[src/rtl/riscv_register_file_sb.sv]
// -----------------------------------------------------------------------------
// riscv_register_file_sb
//
// RISC-V integer register file with NUM_READ_PORTS combinational read ports,
// one write (writeback) port, optional write-to-read bypass and a per-register
// busy scoreboard used to track destinations of multi-cycle operations.
//
// Parameters
//   XLEN            register width in bits
//   NUM_REGS        architectural register count, 16 (RV32E) or 32 (RV32I/RV64I)
//   NUM_READ_PORTS  number of read ports, 1..4
//   BYPASS          1: a committing write is forwarded to same-cycle reads
//
// Ports
//   clock            rising-edge clock
//   reset_n          asynchronous active-low reset (clears array and scoreboard)
//   rs_addr          read addresses, port p at [5p+4:5p]
//   rs_data          read data, port p at [XLEN*p +: XLEN]
//   rs_busy          per read port: addressed register has a pending write
//   rd_addr          writeback destination
//   rd_enable_write  writeback strobe
//   rd_data          writeback data
//   rsv_valid        reservation request for rsv_addr
//   rsv_addr         register to reserve
//   rsv_ready        reservation accepted this cycle
//   busy_vector      scoreboard state, bit r = register r busy
//
// Reservation handshake (rsv_valid / rsv_ready):
//   A reservation takes effect on the rising edge where rsv_valid and
//   rsv_ready are both 1. rsv_ready is a pure function of rsv_addr, the
//   scoreboard and the writeback port; it never depends on rsv_valid. A
//   requester that sees rsv_ready=0 holds rsv_valid and rsv_addr steady
//   until rsv_ready=1. Reserving x0 is always accepted and changes nothing;
//   reserving an address >= NUM_REGS is always refused.
// -----------------------------------------------------------------------------
module riscv_register_file_sb #(
  parameter int XLEN           = 32,
  parameter int NUM_REGS       = 32,
  parameter int NUM_READ_PORTS = 2,
  parameter int BYPASS         = 1
) (
  input  logic                           clock,
  input  logic                           reset_n,
  input  logic [5*NUM_READ_PORTS-1:0]    rs_addr,
  output logic [XLEN*NUM_READ_PORTS-1:0] rs_data,
  output logic [NUM_READ_PORTS-1:0]      rs_busy,
  input  logic [4:0]                     rd_addr,
  input  logic                           rd_enable_write,
  input  logic [XLEN-1:0]                rd_data,
  input  logic                           rsv_valid,
  input  logic [4:0]                     rsv_addr,
  output logic                           rsv_ready,
  output logic [NUM_REGS-1:0]            busy_vector
);

  // Index width into the physical array. Only legal addresses are ever used
  // to index, so the low IDXW bits fully identify the register.
  localparam int IDXW = $clog2(NUM_REGS);

  typedef logic [IDXW-1:0] idx_t;

  // Legality uses all five address bits: with NUM_REGS=16 an address such as
  // x20 must not alias onto x4, so the upper bit is compared, never dropped.
  function automatic logic f_legal(input logic [4:0] a);
    return ({1'b0, a} < 6'(NUM_REGS));
  endfunction

  // ---------------------------------------------------------------------------
  // State
  // ---------------------------------------------------------------------------
  logic [XLEN-1:0]     r_regs [NUM_REGS];
  logic [NUM_REGS-1:0] r_busy;

  // ---------------------------------------------------------------------------
  // Writeback decode
  // ---------------------------------------------------------------------------
  logic w_commit;
  idx_t w_wr_idx;

  assign w_wr_idx = rd_addr[IDXW-1:0];

  // Gated by reset_n so that nothing is forwarded and no release is seen
  // while reset is held; the array is being cleared at that time.
  assign w_commit = reset_n & rd_enable_write & f_legal(rd_addr) &
                    (rd_addr != 5'd0);

  // ---------------------------------------------------------------------------
  // Scoreboard
  // ---------------------------------------------------------------------------
  logic                w_rsv_legal;
  idx_t                w_rsv_idx;
  logic [NUM_REGS-1:0] w_clr;
  logic [NUM_REGS-1:0] w_set;
  logic [NUM_REGS-1:0] w_busy_next;

  assign w_rsv_legal = f_legal(rsv_addr);
  assign w_rsv_idx   = rsv_addr[IDXW-1:0];

  // A busy register being released this same cycle may be re-reserved: the
  // older writer retires on this edge, so the new reservation has no WAW
  // hazard against it.
  assign rsv_ready = w_rsv_legal &
                     ((rsv_addr == 5'd0) | ~r_busy[w_rsv_idx] | w_clr[w_rsv_idx]);

  always_comb begin
    w_clr = '0;
    w_set = '0;
    if (w_commit) begin
      w_clr[w_wr_idx] = 1'b1;
    end
    // x0 is accepted but never marked busy, so bit 0 stays 0 forever.
    if (rsv_valid && rsv_ready && (rsv_addr != 5'd0)) begin
      w_set[w_rsv_idx] = 1'b1;
    end
  end

  // Release first, then reserve: a simultaneous release and re-reserve of
  // the same register leaves it busy.
  assign w_busy_next = (r_busy & ~w_clr) | w_set;

  assign busy_vector = r_busy;

  // ---------------------------------------------------------------------------
  // Sequential update of array and scoreboard
  // ---------------------------------------------------------------------------
  always_ff @(posedge clock or negedge reset_n) begin
    if (!reset_n) begin
      for (int r = 0; r < NUM_REGS; r++) begin
        r_regs[r] <= '0;
      end
      r_busy <= '0;
    end else begin
      if (w_commit) begin
        r_regs[w_wr_idx] <= rd_data;
      end
      r_busy <= w_busy_next;
    end
  end

  // ---------------------------------------------------------------------------
  // Read ports: combinational, zero latency.
  // x0 and illegal addresses read 0 and are never busy. With bypass enabled a
  // register being written this cycle returns the incoming data and reports
  // not busy, since the pending value is exactly what is being written now.
  // ---------------------------------------------------------------------------
  for (genvar gp = 0; gp < NUM_READ_PORTS; gp++) begin : g_read
    logic [4:0] w_ra;
    idx_t       w_ri;
    logic       w_ok;
    logic       w_hit;

    assign w_ra  = rs_addr[5*gp +: 5];
    assign w_ri  = w_ra[IDXW-1:0];
    assign w_ok  = f_legal(w_ra) & (w_ra != 5'd0);
    assign w_hit = (BYPASS != 0) & w_commit & (w_ra == rd_addr);

    assign rs_data[XLEN*gp +: XLEN] = !w_ok ? '0 :
                                      (w_hit ? rd_data : r_regs[w_ri]);
    assign rs_busy[gp] = w_ok & ~w_hit & r_busy[w_ri];
  end

endmodule
[config.mk]
export PLATFORM = ihp-sg13g2
export DESIGN_NAME = riscv_register_file_sb
export DESIGN_NICKNAME = d
export VERILOG_FILES = /design/src/rtl/riscv_register_file_sb.sv
export SDC_FILE = /design/constraint.sdc
export NUM_CORES = 2
export LEC_CHECK = 0
export BUFFER_PORTS_ARGS = -buffer_cell sg13g2_buf_4
export CAP_MARGIN = 40
export CORE_ASPECT_RATIO = 0.6
export CORE_MARGIN = 18
export CORE_UTILIZATION = 40
export CTS_CLUSTER_SIZE = 6
export DETAILED_ROUTE_END_ITERATION = 7
export GPL_ROUTABILITY_DRIVEN = 0
export PLACE_DENSITY_LB_ADDON = 0.08
export RECOVER_POWER = 25
export SLEW_MARGIN = 10
export SYNTH_ARGS = -nofsm -noshare
export SYNTH_HDL_FRONTEND = slang
export SYNTH_SLANG_ARGS = --single-unit
[constraint.sdc]
create_clock -name clock -period 1.9 [get_ports clock]
set_clock_uncertainty 0.15 [all_clocks]
set_input_delay 0.38 -clock clock [delete_from_list [all_inputs] [get_ports clock]]
set_output_delay 0.38 -clock clock [all_outputs]
set_load 0.01 [all_outputs]
==> results.toml <==
[outcome]
run_status = "finished, violations left"
violations = "max-fanout violations, negative setup slack"

[routing]
via_per_inst = 7.48
firstDrtPassIters = 5
metal2Wirelength_mm = 133
drt_iter0_markers = 1939
routed_wl_mm = 302
ant_nets = 0
num_vias = 39500
wl_metal4_mm = 4.76
drc_errors = 0
dr_wl_metal3_mm = 164
routedWlPerCell_um = 57.1

[sta]
rsz0062_at_grt = "true"
worstMarginPinSlew_ns = 0.626
drv_fanout = 1
worst_hold_slack_ns = 0.168
post-route-period-util_pct = 122
setup_ws_ns = -0.418
fin_crit_ns = 2.32
slew_headroom_pct = 75.0
slew_violations = 0
setup_viol = 530
fmax_ghz = 0.431
final_hold_viol_count = 0

[logic_synthesis]
avgSynthCellArea_um2 = 25.4
syn_nets = 4148
synth_warnings = 1
syn_area_um2 = 104000
ys.flop_type = "dfrbpq_1"
syn-instance-count = 4092
synthDistinctLibCells = 37
synth-seq-area-share_pct = 48.2
synth-seq-cells = 1023

[cells_and_area]
drive_gt1_share_pct = 23.1
layout-area-overhead-vs-synth_pct = 27.1
final_common_cell = "mux2_1"
n_antenna_cell = 0
mostFrequentLayoutCells = "mux2_1, dfrbpq_1, buf_1, mux4_1, buf_16"
nFillCells = 13300
ff_latch_area_um2 = 50200
num-nets-final = 5325
multi_input_area_um2 = 48500

[power]
p_total_uw = 69200
p_leak_uw = 9.21
vdd_drop_max_uv = 12300
p_per_area_nw_per_um2 = 524

[critical_path]
ff2ff_setup_slack_ns = 0.21
worstPathArrival_ns = 1.79
cp.required_ns = 1.37
timing.critical_path.buf_inv = 6
crit_type = "in -> out"
slowest_stage = "a221oi_1"
startpoint_type = "primary input"
path_cells = "buf_16, nor3_2, a21o_2, nor4_2, buf_8, a21o_2, buf_16, buf_16, a221oi_1, a22oi_1, inv_1, buf_4"
cp_max_fo = 6
cp-end-kind = "output port"
cpMostUsedCell = "buf_16"
cp_slowest_stage_delay_ns = 0.22
critPathTopFamily = "compound AO/OA/AOI/OAI gates"

[floorplan]
rows = 104
ios = 155
core_area_um2 = 259000
die_area_um2 = 299000
die_height_um = 431
num_tap_cells = 0
die_x_um = 694
start_util_pct = 40.2

[min_path]
hp-class = "in -> reg"

[placed_design]
port_buffers = 153
hpwl_mm = 232

[clock_network]
cts_tree = "done"
clk_latency_ns = 0.44
cts-root-buf = "buf_16"
clk_path_buf_depth = 4
numCtsBuffers = 220
clkTransAtPathRegs_ns = 0.02
cts.sinks = 1023
cts_max_level = 5

[grt]
grt_first_pass_wirelength_mm = 414
grt_max_degree = 17
antenna_found_initial = 0
grt_overflow = 0
grt_pass1_vias = 43500
grt_usage_pct = 12.7

[run]
drv_cap = 0
worst min-delay path: stages:
cell and delay, ns:
buf_4 0.08, buf_1 0.13, mux2_1 0.13
cells in the mapped netlist, drive strengths merged, types with 31 or more instances:
| master | count | area [um^2] |
|---|---|---|
| a22oi | 116 | 1260 |
| a221oi | 38 | 552 |
| buf | 515 | 5590 |
| nor2 | 100 | 744 |
| o21ai | 128 | 1160 |
| a21oi | 65 | 601 |
| nand2 | 145 | 1050 |
| nor2b | 42 | 381 |
| nor3 | 35 | 325 |
| mux4 | 499 | 19000 |
| inv | 51 | 279 |
| nand3 | 31 | 281 |
| mux2 | 1152 | 20900 |
| nand2b | 45 | 414 |
| dfrbpq | 1023 | 50100 |
report_power, final:
| group | internal (uW) | switching, uW |
|---|---|---|
| logic | 5320 | 3420 |
| clock network | 17700 | 8040 |
| registers | 33100 | 1650 |
| total | 56100 | 13100 |
kinds of logic (layout without fill, tap and decap cells):
logic type	after synthesis	count (layout)	share of synthesized area [%]
and+or+nand+nor	469	469	3.81
DFF	1023	1023	48.2
buffers and inverters	566	1753	5.65
AOI/OAI and AO/OA	369	369	3.71
other	1	1	0.00698
xor gates and xnor gates	13	13	0.182
muxes	1651	1651	38.4
final timing paths:
check,startpoint,depth (start not counted),endpoint
worst max register to register,busy_vector[29],10,busy_vector[8]
worst max-delay path,rd_addr[2],12,rs_data[56]
max in group asynchronous,reset_n,8,r_regs[332]
min in group asynchronous,reset_n,2,busy_vector[20]
worst min-delay path,rd_data[24],3,r_regs[216]
worst min register to register,r_regs[874],1,r_regs[874]
final cells by class:
type	instances	area share [%]
tie cells	1	0.00549
multi-input cells	2502	36.7
inverters	51	0.225
flip-flops and latches	1023	38.0
clock buffers	232	7.95
repair buffers	1470	17.1
sequential cells by signal (all words and copies together) (netlist names):
signal	cells
busy_vector	31
r_regs	992
metrics by stage:
stage               cell area (um^2)  TNS, ns  utilization (%)  std cells  worst slack, ns
floorplan                     105000   -0.407                -       4092          -0.0336
global placement              117000  -452.23             45.2       4926           -0.773
detailed placement            117000  -457.58             45.2       4928           -0.845
CTS                           131000   -22.63             50.7       5251           -0.449
global route                  132000  -104.57             51.1       5279           -0.511
finish                        132000   -65.27             51.1       5279           -0.418
metal layers:
layer	share of wire (%)	track usage, %
Metal2	44	25.3
Metal4	1.6	0.248
Metal3	54	25.2
Metal5	0.016	0
what timing repair did:
item | in CTS | in global routing
gates cloned | 0 | 0
hold buffers | 28 | 0
resized for setup | 350 | 122
hold endpoints to repair | 89 | 0
setup buffers | 78 | 42
pin swaps | 91 | 74
endpoints found under the setup margin | 103 | 263
(Power assumes the default switching activity.)
